[config.mk]
export PLATFORM = asap7
export DESIGN_NAME = choice_update_ctrl
export DESIGN_NICKNAME = d
export VERILOG_FILES = /design/src/rtl/choice_update_ctrl.sv
export SDC_FILE = /design/constraint.sdc
export NUM_CORES = 1
export LEC_CHECK = 0
export CORE_ASPECT_RATIO = 1.4
export CORE_MARGIN = 1
export CORE_UTILIZATION = 54
export CORNER = BC
export DETAILED_ROUTE_END_ITERATION = 16
export DONT_BUFFER_PORTS = 1
export PLACE_DENSITY = 0.83
export RECOVER_POWER = 50
export SLEW_MARGIN = 20
export SYNTH_ARGS = -nofsm -noshare
export SYNTH_HDL_FRONTEND = slang
export SYNTH_SLANG_ARGS = --single-unit
[constraint.sdc]
# times in ps, capacitances in fF
create_clock -name clk -period 250 [get_ports clk]
set_input_delay 25 -clock clk [delete_from_list [all_inputs] [get_ports clk]]
set_output_delay 25 -clock clk [all_outputs]
set_load 5 [all_outputs]
[src/rtl/choice_update_ctrl.sv]
// choice_update_ctrl: the only writer of the tournament predictor's 2-bit
// choice table. After reset or flush it sweeps every entry to INIT_VAL. It then
// drains a small FIFO of resolved-branch updates from WB. Each update is a
// 2-cycle read-modify-write (RD, WR) through the table's single write port.
// Optional build macro: CHOICE_UPD_FILTER_EN. When it is defined, updates that
// carry no direction are never queued and never counted as drops.
module choice_update_ctrl #(
  parameter int unsigned IDX_W    = 8,
  parameter int unsigned DEPTH    = 4,
  parameter logic [1:0]  INIT_VAL = 2'b01
) (
  input  logic             clk,
  input  logic             rst_n,
  input  logic             flush,
  input  logic             wb_valid,
  input  logic [15:0]      wb_pcplus2,
  input  logic             lc_correct,
  input  logic             gl_correct,
  input  logic [1:0]       tbl_rdata,
  output logic [IDX_W-1:0] tbl_idx,
  output logic [1:0]       tbl_wdata,
  output logic             tbl_we,
  output logic             init_done,
  output logic             q_full,
  output logic [7:0]       drop_cnt
);

  localparam int unsigned PTR_W = $clog2(DEPTH);
  localparam int unsigned ENT_W = IDX_W + 2;

  localparam logic [1:0]       DirNone   = 2'b00;
  localparam logic [1:0]       DirUp     = 2'b01;
  localparam logic [1:0]       DirDn     = 2'b10;
  localparam logic [IDX_W-1:0] SweepLast = '1;
  localparam logic [IDX_W-1:0] IdxOne    = IDX_W'(1);
  localparam logic [PTR_W-1:0] PtrOne    = PTR_W'(1);
  localparam logic [PTR_W:0]   CntOne    = (PTR_W + 1)'(1);
  localparam logic [PTR_W:0]   CntFull   = (PTR_W + 1)'(DEPTH);

  typedef enum logic [1:0] {StInit, StIdle, StRd, StWr} state_e;

  state_e             state_q, state_d;
  logic [IDX_W-1:0]   sweep_q, sweep_d;
  logic [ENT_W-1:0]   fifo_q [DEPTH];
  logic [PTR_W-1:0]   wr_ptr_q, rd_ptr_q;
  logic [PTR_W:0]     count_q, count_d;
  logic               q_full_q;
  logic [7:0]         drop_q;
  logic               init_done_q;
  logic [1:0]         rdata_q;

  logic [IDX_W-1:0]   wb_idx;
  logic [1:0]         wb_dir;
  logic               wb_keep;
  logic               enq, drop, pop;
  logic [IDX_W-1:0]   head_idx;
  logic [1:0]         head_dir;
  logic [1:0]         upd_val;

  // Only the low IDX_W bits of PC-2 form the index.
  assign wb_idx = wb_pcplus2[IDX_W-1:0] - IDX_W'(2);
  if (IDX_W < 16) begin : g_pc_hi
    logic unused_pc_hi;
    assign unused_pc_hi = ^wb_pcplus2[15:IDX_W];
  end

  assign wb_dir = (lc_correct && !gl_correct) ? DirUp :
                  (!lc_correct && gl_correct) ? DirDn : DirNone;

`ifdef CHOICE_UPD_FILTER_EN
  assign wb_keep = (wb_dir != DirNone);
`else
  assign wb_keep = 1'b1;
`endif

  // flush overrides every FIFO event; a WR in the flush cycle writes but does not pop
  assign enq  = wb_valid && wb_keep && !q_full_q && !flush;
  assign drop = wb_valid && wb_keep && q_full_q && !flush;
  assign pop  = (state_q == StWr) && !flush;

  assign head_idx = fifo_q[rd_ptr_q][ENT_W-1:2];
  assign head_dir = fifo_q[rd_ptr_q][1:0];

  // Next FIFO occupancy
  always_comb begin
    count_d = count_q;
    if (flush) begin
      count_d = '0;
    end else if (enq && !pop) begin
      count_d = count_q + CntOne;
    end else if (!enq && pop) begin
      count_d = count_q - CntOne;
    end
  end

  // Saturating update of the captured entry
  always_comb begin
    upd_val = rdata_q;
    if (head_dir == DirUp && rdata_q != 2'b11) begin
      upd_val = rdata_q + 2'b01;
    end else if (head_dir == DirDn && rdata_q != 2'b00) begin
      upd_val = rdata_q - 2'b01;
    end
  end

  // FSM next state and table port drive
  always_comb begin
    state_d   = state_q;
    sweep_d   = sweep_q;
    tbl_we    = 1'b0;
    tbl_idx   = head_idx;
    tbl_wdata = INIT_VAL;
    unique case (state_q)
      StInit: begin
        tbl_we  = 1'b1;
        tbl_idx = sweep_q;
        sweep_d = sweep_q + IdxOne;
        if (sweep_q == SweepLast) state_d = StIdle;
      end
      StIdle: begin
        tbl_idx = (count_q != '0) ? head_idx : '0;
        if (count_d != '0) state_d = StRd;
      end
      StRd: begin
        state_d = StWr;
      end
      StWr: begin
        tbl_we    = 1'b1;
        tbl_wdata = upd_val;
        state_d   = (count_d != '0) ? StRd : StIdle;
      end
      default: state_d = StInit;
    endcase
    if (flush) begin
      state_d = StInit;
      sweep_d = '0;
    end
  end

  // FSM, sweep pointer and init flag
  always_ff @(posedge clk or negedge rst_n) begin
    if (!rst_n) begin
      state_q     <= StInit;
      sweep_q     <= '0;
      init_done_q <= 1'b0;
    end else begin
      state_q <= state_d;
      sweep_q <= sweep_d;
      if (flush) begin
        init_done_q <= 1'b0;
      end else if (state_q == StInit && sweep_q == SweepLast) begin
        init_done_q <= 1'b1;
      end
    end
  end

  // FIFO pointers, occupancy, full flag, drop counter and RD capture
  always_ff @(posedge clk or negedge rst_n) begin
    if (!rst_n) begin
      wr_ptr_q <= '0;
      rd_ptr_q <= '0;
      count_q  <= '0;
      q_full_q <= 1'b0;
      drop_q   <= '0;
      rdata_q  <= '0;
    end else begin
      if (flush) begin
        wr_ptr_q <= '0;
        rd_ptr_q <= '0;
      end else begin
        if (enq) wr_ptr_q <= wr_ptr_q + PtrOne;
        if (pop) rd_ptr_q <= rd_ptr_q + PtrOne;
      end
      count_q  <= count_d;
      q_full_q <= (count_d == CntFull);
      if (drop && drop_q != 8'hFF) drop_q <= drop_q + 8'd1;
      if (state_q == StRd) rdata_q <= tbl_rdata;
    end
  end

  // FIFO storage, no reset needed since occupancy gates every read
  always_ff @(posedge clk) begin
    if (enq) fifo_q[wr_ptr_q] <= {wb_idx, wb_dir};
  end

  assign init_done = init_done_q;
  assign q_full    = q_full_q;
  assign drop_cnt  = drop_q;

endmodule

==> results of run 1 <==
-- power breakdown --
group	leakage, nW	switching [mW]	internal (mW)	total, mW
registers	8.81	0.0709	0.500	0.571
clock network	1.15	0.138	0.135	0.274
logic	23.5	0.125	0.172	0.297
-- layout by cell type (no fill, tap or decap), types with 2 or more instances in the layout --
cell type	count
OA21x2	41
AND3x1	15
INVx4	2
AND2x2	12
AND4x1	3
AOI21x1	6
BUFx3	7
DFFHQNx1	40
INVx1	46
OAI21x1	6
NAND2x1	53
OR4x1	4
TIEHIx1	29
AO32x2	6
OR3x1	13
AO211x2	4
DFFASRHQNx1	29
NOR2x1	18
BUFx2	24
AO21x1	29
AOI211x1	2
OR2x2	7
AO221x1	3
AND5x1	2
OA211x2	9
AO32x1	2
OR5x1	3
XNOR2x2	16
BUFx4	9
-- layer usage --
layer  vias to the layer above  track usage  wire, um
M7                           -            0         0
M6                           0            0         0
M5                           0      0.03244        28
M4                          22      0.02017        85
M3                         184       0.1667       471
M2                        1925       0.1686       320
M1                        1403            -         -
-- per-stage QoR --
step | TNS (ps) | utilization | hold slack (ps) | instances | power, mW
CTS | 0 | 0.6108 | 0.4916 | 536 | 1.143
floorplan | 0 | - | 8.097 | 427 | 0.8434
finish | -0.7881 | 0.6146 | 2.438 | 538 | 1.141
detailed placement | 0 | 0.5794 | 8.743 | 502 | 0.8644
global route | -10.90 | 0.6146 | 0.9414 | 538 | 1.177
global placement | 0 | 0.5794 | 8.649 | 502 | 0.8577
-- area by class of cell --
class	count	area (um2)
fill	513	37.46
multi-input combinational	260	26.99
sequential	69	22.66
tap	86	2.508
timing repair buffer	29	2.479
inverter	49	2.245
clock buffer	15	1.502
tie	29	1.268
clock inverter	1	0.07290
-- flip-flops by register name (all words and copies together) (netlist names) --
name,flops
count_q,3
state_q,2
q_full,1
fifo_q,40
rd_ptr_q,2
drop_cnt,8
wr_ptr_q,2
init_done,1
sweep_q,8
rdata_q,2
-- worst max path at each step --
stage,start,slack (ps),endpoint,cells past startpoint
after detailed placement,rd_ptr_q[1],36,tbl_idx[5],5
after CTS,rd_ptr_q[1],1,tbl_idx[5],6
after global routing,rd_ptr_q[1],-4,tbl_wdata[0],6
after global placement,rd_ptr_q[1],37,tbl_idx[7],5
after floorplan,rd_ptr_q[1],54,tbl_wdata[0],6
final,rd_ptr_q[1],-0.8,tbl_idx[2],6
-- kinds of logic after synthesis --
kind of cell / synth area share
compound gates: 0.2255
other cells: 0.0008170
buf+inv: 0.07380
flops: 0.4232
xor+xnor: 0.05419
simple gates: 0.2225
-- worst max-delay path: stages, from the launching register on --
cell,delay (ps)
DFFASRHQNx1,44
BUFx6f,17
BUFx12f,17
NAND2x1,8
OA211x2,26
AO21x1,18
AO32x2,34
-- what timing repair did --
item,4_1_cts,5_1_grt
setup buffers,1,0
hold endpoints to repair,70,2
endpoints found under the setup margin,9,9
hold buffers,17,2
gates resized for setup,6,10
==> results.ini, run 1 <==
[run_status]
status = finished, violations left
violations = negative setup slack

[grt]
grt_pass1_wl_um = 1494
grt_max_degree = 33
track_usage = 0.07965
grt_remaining_overflow = 0
first_global_vias = 3389

[route]
avgViaCountPerCell = 6.569
drcViolationCount = 0
vias = 3534
drt-initial-drc-count = 89
first_pass_iters = 4
postRouteAntennaNets = 0
wl_per_cell_um = 1.684
wirelength_um = 906

[critical_path]
path_max_fanout = 32
path_class = reg2out
reg2reg_depth = 6
cp.arrival_ps = 226
r2r_slack_ps = 31
worst_setup_path_start_kind = flop
rr_startpoint = state_q[0]
cp.required_ps = 225
cp-end-kind = primary output
timing.rr.end = sweep_q[6]

[floorplanning]
die_area_um2 = 143.5
initial_utilization = 0.5509
core_area_um2 = 97.18
die_w_um = 10.42
die_y_um = 13.78
rows = 43
io_pins = 45

[clock_tree]
clk_latency_ps = 46
clk_path_buf_depth = 2
htreeDepth = 3
cts_buffers = 9
clock_sinks = 69
cts_tree = done
root_buffer = BUFx4
cts.clk_slew.worst_paths_ps = 16

[synthesis]
synth_area_leader_cell = DFFHQNx1
synthCells = 399
ys_seq_area_frac = 0.4232
synth_most_common_cell = NAND2x1
synth_top_flop_cell = DFFHQNx1
syn_area_per_cell_um2 = 0.1342
syn_area_um2 = 53.54
ys_types = 35
ys_ff_latch = 69
async_flop_share = 0.4203
synth_top_area_frac = 0.2179
synthTopCellsByCount = NAND2x1, INVx1, OA21x2, DFFHQNx1
synthesis.yosys.warnings = 1
ys_top_cells_by_area = DFFHQNx1, DFFASRHQNx1, NAND2x1

[timing]
rsz0062_at_grt = yes
timing.fmax_mhz = 3987
worst_slack_ps = -0.7881
slew_viol_final = 0
hold_viol = 0
fin_crit_ps = 250.8
setup_violations = 1
worst_pin_slew_ps = 92.19
skew_ps = 2.920
min_period_over_period = 1.003
max_slew_margin = 0.7119

[placed_design]
pre_cts_ws_ps = 35.76
dp_hpwl_um = 640.9
place_congestion = 0.5434
place_area_um2 = 56.31
io_buffers = 0

[min_path]
min_to = fifo_q[1][7]
hold_class = in2reg
hold_start = wb_pcplus2[5]
min_path_cells = 2

[layout]
nets = 471
drive_gt1_frac = 0.3274
final_area_um2 = 59.72
area_growth_pct = 11.55
diodes = 0

[job]
cap_violations = 0

[power_and_ir_drop]
ir_worst_vdd_mv = 7.475
leakagePower_nw = 33.42
power_density_nw_per_um2 = 19110

Note: power is estimated with default switching activity, not from simulation.
==> inputs of run 2 (changes only) <==
Settings changed: GPL_TIMING_DRIVEN set to 0.
==> run 2 against run 1 <==
Effect of this change: the flow now finishes without violations; register-to-register slack improved by 7 ps; sequential power hardly changed; critical path type unchanged; via count grew 0.68%; power up 7.1%; combinational power hardly changed; final area up 2.0%; largest cell class unchanged.
==> results.ini, run 2 (synthesized netlist as in run 1, its figures left out) <==
[run_status]
status = finished clean

[layout]
diodes = 0  ; unchanged
final_util = 0.6269  ; +0.01230
largest-register = fifo_q
mostFrequentLayoutCell = NAND2x1
largest_reg_flops = 40  ; unchanged
final_cell_mix = NAND2x1, INVx1, OA21x2, DFFHQNx1, BUFx2
area_growth_pct = 13.78
nets = 481  ; +2.1%
drive_gt1_frac = 0.3463  ; +0.01889
final_area_um2 = 60.92  ; +2.0%

[critical_path]
crit_path_start = rd_ptr_q[1]
rr_startpoint = q_full
reg2reg_depth = 6  ; unchanged
max_stage_delay_ps = 44  ; about the same
worst_setup_path_start_kind = flop
cp-end-kind = primary output
path_depth = 6  ; unchanged
cp.arrival_ps = 224  ; -2 ps
slowest_stage = DFFASRHQNx1
path_max_fanout = 9  ; -72%
path_delay_family = compound AO/OA/AOI/OAI gates
path_class = reg2out
timing.rr.end = fifo_q[3][2]
critPathBufInv = 1  ; -1
path_cells = BUFx6f -> AND2x2 -> AO211x2 -> AO221x1 -> OR2x2 -> AO221x2
cp.required_ps = 225  ; about the same
crit_end = tbl_wdata[0]
r2r_slack_ps = 38  ; +7 ps

[timing]
max_slew_margin = 0.7156  ; +0.003665
slew_viol_final = 0  ; unchanged
worst_slack_ps = 0.7559  ; +1.544 ps
timing.fmax_mhz = 4012  ; +0.62%
rsz0062_at_grt = yes
fin_crit_ps = 249.2  ; -1.544 ps
min_period_over_period = 0.9970  ; -0.006176
hold_ws_ps = 1.464  ; -0.9742 ps
skew_ps = 2.576  ; -0.3444 ps
hold_viol = 0  ; unchanged
worst_pin_slew_ps = 91.01  ; -1.173 ps
setup_violations = 0  ; -1

[min_path]
hold_class = in2async

[clock_tree]
cts.clk_slew.worst_paths_ps = 17  ; about the same
htreeDepth = 3  ; unchanged
cts_buffers = 9  ; unchanged
root_buffer = BUFx4
clk_path_buf_depth = 2  ; unchanged
cts_tree = done
clock_sinks = 69  ; unchanged
clk_latency_ps = 47  ; about the same

[power_and_ir_drop]
leakagePower_nw = 34.65  ; +3.7%
pwr-share-seq = 0.466  ; -0.034
ir_worst_vdd_mv = 7.890  ; +5.6%
power.total_mw = 1.222  ; +7.1%
p_comb_frac = 0.243  ; -0.017
netSwitchingPower_mw = 0.3415  ; +2.1%
cell_internal_pwr_mw = 0.8808  ; +9.2%
power_density_nw_per_um2 = 20070  ; +5.0%
p_clk_frac = 0.290  ; +0.050
switching_share = 0.2794  ; -0.01364

[grt]
grt_remaining_overflow = 0  ; unchanged
track_usage = 0.08226  ; +0.002604
grt_pass1_wl_um = 1536  ; +2.8%
grt_max_degree = 30  ; -9.1%
first_global_vias = 3462  ; +2.2%

[floorplanning]
initial_utilization = 0.5509  ; unchanged
io_pins = 45  ; unchanged
die_w_um = 10.42  ; unchanged
rows = 43  ; unchanged
die_y_um = 13.78  ; unchanged
core_area_um2 = 97.18  ; unchanged
die_area_um2 = 143.5  ; unchanged

[route]
vias = 3558  ; +0.68%
wl_m3_um = 485  ; +3.0%
wirelength_um = 930  ; +2.6%
wl_m4_um = 85  ; unchanged
first_pass_iters = 4  ; unchanged
drcViolationCount = 0  ; unchanged
wl_m2_um = 323  ; +0.94%
avgViaCountPerCell = 6.493  ; -1.2%
drt-initial-drc-count = 100  ; +12%
postRouteAntennaNets = 0  ; unchanged
wl_per_cell_um = 1.697  ; +0.78%

[placed_design]
dp_hpwl_um = 699  ; +9.1%
pre_cts_ws_ps = 40.77  ; +5.012 ps
place_area_um2 = 57.27  ; +1.7%
place_congestion = 0.5591  ; +2.9%
io_buffers = 0  ; unchanged

[job]
cap_violations = 0  ; unchanged

-- run 2: cell types whose count changed in the layout (fill, tap and decap cells not counted), sizes merged --
cell  change
BUF      +10
-- run 2: worst min-delay path by stage --
| stage | startpoint | end | slack (ps) | depth (start not counted) |
|---|---|---|---|---|
| final | rst_n | drop_cnt[7] | 1 | 2 |
| after global routing | wb_pcplus2[7] | fifo_q[1][9] | 0.2 | 2 |
| after CTS | lc_correct | fifo_q[3][0] | 0.04 | 3 |
| after detailed placement | rst_n | drop_cnt[7] | 9 | 0 |
| after global placement | rst_n | drop_cnt[6] | 9 | 0 |
| after floorplan | rst_n | count_q[0] | 8 | 0 |
-- run 2: metal layers --
layer / up-vias / part of all wire / GRT usage
M1: 1424 / - / -
M2: 1896 / 0.35 / 0.1701
M3: 206 / 0.52 / 0.1720
M4: 32 / 0.091 / 0.01877
M5: 0 / 0.038 / 0.04041
M6: 0 / 0 / 0
M7: - / 0 / 0
-- run 2: repair_timing --
| item | in CTS | in global routing |
|---|---|---|
| hold buffers | 16 | 2 |
| setup endpoints to repair | 7 | 8 |
| endpoints found under the hold margin | 57 | 5 |
| setup buffers | 1 | 0 |
| resized for setup | 5 | 9 |
| pin swaps | 1 | 3 |
-- run 2: worst register-to-register path: stages, from the launching register on --
cell and delay, ps:
DFFASRHQNx1 58, INVx1 32, OR5x1 40, BUFx2 29, NAND2x1 17, OA21x2 17
BUFx2 12
-- run 2: power groups by stage --
stage	registers, mW	clock network (mW)	logic [mW]
6_report	0.570	0.355	0.298
5_1_grt	0.576	0.371	0.313
3_3_place_gp	0.580	0	0.282
3_5_place_dp	0.582	0	0.286
4_1_cts	0.570	0.357	0.298
2_1_floorplan	0.575	0	0.268
-- run 2: cell type report --
| class | instances | area, um2 |
|---|---|---|
| buffer | 20 | 1.691 |
| timing repair buffer | 19 | 1.400 |
| tie | 29 | 1.268 |
| fill | 501 | 36.26 |
| multi-input combinational | 260 | 27.02 |
| clock inverter | 1 | 0.08748 |
| clock buffer | 15 | 2.041 |
| sequential | 69 | 22.66 |
| inverter | 49 | 2.245 |
| tap | 86 | 2.508 |
-- run 2: metrics by stage --
step / std cells / TNS, ps
after CTS: 546 / 0
after floorplan: 427 / 0
after global routing: 548 / -29.16
after detailed placement: 513 / 0
final: 548 / 0
after global placement: 513 / 0
==> inputs of run 3 (changes only) <==
Settings changed: GPL_TIMING_DRIVEN 0 to unset, REMOVE_ABC_BUFFERS set to 1.
==> run 3 against run 2 <==
Effect of this change: the run now ends with negative setup slack unresolved; fmax fell by 0.33%; critical path depth did not move; core utilization fell by 0.95 points.
==> results.ini, run 3 (synthesized netlist as in run 1, its figures left out) <==
[route]
avgViaCountPerCell = 6.523  ; +0.47%
drcViolationCount = 0  ; unchanged
postRouteAntennaNets = 0  ; unchanged
first_pass_iters = 4  ; unchanged
wl_per_cell_um = 1.697  ; about the same
drt-initial-drc-count = 101  ; +1.0%
wirelength_um = 918  ; -1.3%
vias = 3529  ; -0.82%

[power_and_ir_drop]
cell_internal_pwr_mw = 0.7938  ; -9.9%
p_clk_frac = 0.236  ; -0.054
power_density_nw_per_um2 = 19020  ; -5.2%
ir_worst_vdd_mv = 6.671  ; -15%
leakagePower_nw = 33.88  ; -2.2%
pwr-share-seq = 0.500  ; +0.034
netSwitchingPower_mw = 0.3474  ; +1.7%
switching_share = 0.3044  ; +0.02501
p_comb_frac = 0.263  ; +0.020

[layout]
largest-register = fifo_q
mostFrequentLayoutCell = NAND2x1
nets = 474  ; -1.5%
largest_reg_flops = 40  ; unchanged
drive_gt1_frac = 0.3297  ; -0.01665
area_growth_pct = 12.06
final_cell_mix = NAND2x1, INVx1, OA21x2, DFFHQNx1
final_area_um2 = 60.00  ; -1.5%
diodes = 0  ; unchanged

[grt]
grt_max_degree = 33  ; +10%
track_usage = 0.08013  ; -0.002134
grt_pass1_wl_um = 1508  ; -1.8%
first_global_vias = 3438  ; -0.69%
grt_remaining_overflow = 0  ; unchanged

[min_path]
hold_class = in2reg
min_to = fifo_q[3][0]
hold_start = lc_correct
min_path_cells = 3

[critical_path]
cp.arrival_ps = 225  ; about the same
max_stage_delay_ps = 44  ; about the same
cp-end-kind = primary output
slowest_stage = DFFASRHQNx1
rr_startpoint = state_q[1]
path_class = reg2out
r2r_slack_ps = 37  ; about the same
worst_setup_path_start_kind = flop
path_max_fanout = 32  ; +23
path_cells = BUFx6f -> BUFx12f -> NAND2x1 -> OA211x2 -> AO21x1 -> AO32x2
reg2reg_depth = 5  ; -1
cp.required_ps = 225  ; about the same
timing.rr.end = q_full

[timing]
slew_viol_final = 0  ; unchanged
skew_ps = 2.609  ; +0.03286 ps
worst_slack_ps = -0.05755  ; -0.8134 ps
min_period_over_period = 1.000  ; +0.003254
rsz0062_at_grt = yes
hold_viol = 0  ; unchanged
fin_tns_setup_ps = -0.05755  ; -0.05755 ps
setup_violations = 1  ; +1
max_slew_margin = 0.7063  ; -0.009261
timing.fmax_mhz = 3999  ; -0.33%
worst_pin_slew_ps = 93.98  ; +2.964 ps
fin_crit_ps = 250.1  ; +0.8134 ps

[clock_tree]
htreeDepth = 3  ; unchanged
root_buffer = BUFx4
cts.clk_slew.worst_paths_ps = 17  ; about the same
clk_latency_ps = 46  ; about the same
cts_buffers = 9  ; unchanged
clk_path_buf_depth = 2  ; unchanged
clock_sinks = 69  ; unchanged
cts_tree = done

[run_status]
status = finished, violations left
violations = negative setup slack

[job]
cap_violations = 0  ; unchanged

[floorplanning]
die_area_um2 = 143.5  ; unchanged
rows = 43  ; unchanged
die_y_um = 13.78  ; unchanged
initial_utilization = 0.5509  ; unchanged
die_w_um = 10.42  ; unchanged
io_pins = 45  ; unchanged
core_area_um2 = 97.18  ; unchanged

[placed_design]
dp_hpwl_um = 661.1  ; -5.4%
io_buffers = 0  ; unchanged
place_area_um2 = 56.48  ; -1.4%
place_congestion = 0.5872  ; +5.0%

-- run 3: power by group through the flow --
| stage | combinational (mW) | clock (mW) | sequential, mW |
|---|---|---|---|
| 6_report | 0.300 | 0.270 | 0.571 |
| 5_1_grt | 0.314 | 0.283 | 0.576 |
| 4_1_cts | 0.296 | 0.271 | 0.571 |
| 3_5_place_dp | 0.282 | 0 | 0.583 |
| 3_3_place_gp | 0.277 | 0 | 0.580 |
| 2_1_floorplan | 0.262 | 0 | 0.576 |
-- run 3: metal layers --
metal	GRT usage	wire, um	vias up
M3	0.1756	497	169
M5	0.03216	30	0
M7	0	0	-
M1	-	-	1411
M4	0.02549	79	30
M6	0	0	0
M2	0.1558	311	1919
-- run 3: repair_timing --
item                       4_1_cts  5_1_grt
setup buffers                    1        0
hold endpoints to repair        70        5
setup endpoints to repair        9        8
hold buffers                    17        3
pin swaps                        0        4
gates resized for setup          5       13
-- run 3: how the worst max path moves through the flow --
stage | start | endpoint | slack (ps) | depth (start not counted)
after detailed placement | rd_ptr_q[1] | tbl_idx[6] | 38 | 5
after CTS | rd_ptr_q[0] | tbl_wdata[0] | 2 | 5
final | rd_ptr_q[1] | tbl_idx[5] | -0.06 | 6
after global placement | rd_ptr_q[1] | tbl_idx[7] | 37 | 5
after global routing | rd_ptr_q[1] | tbl_wdata[0] | -3 | 6
after floorplan | rd_ptr_q[1] | tbl_wdata[0] | -40 | 5
-- run 3: critical path: cells and delay by family (launching register included) --
kind / cells / cell delay, ps
DFF: 1 / 44
buffers and inverters: 2 / 34
AOI/OAI and AO/OA: 3 / 79
and+or+nand+nor: 1 / 8
-- run 3: stage by stage --
stage | util | hold slack, ps | instances | power, mW | setup slack, ps
6_report | 0.6174 | 0.2927 | 541 | 1.141 | -0.05755
4_1_cts | 0.6119 | 0.2441 | 538 | 1.138 | 2.376
3_3_place_gp | 0.5812 | 8.643 | 504 | 0.8576 | 37.28
3_5_place_dp | 0.5812 | 8.657 | 504 | 0.8650 | 38.24
2_1_floorplan | - | 8.097 | 407 | 0.8379 | -40.11
5_1_grt | 0.6174 | 0.1667 | 541 | 1.173 | -2.852
-- run 3: final cells by class --
class | instances | area, um2
Multi-Input combinational cell | 260 | 27.03
Clock inverter | 4 | 0.2916
Inverter | 49 | 2.245
Fill cell | 508 | 37.18
Clock buffer | 12 | 1.225
Timing Repair Buffer | 32 | 2.770
Tap cell | 86 | 2.508
Sequential cell | 69 | 22.66
Tie cell | 29 | 1.268
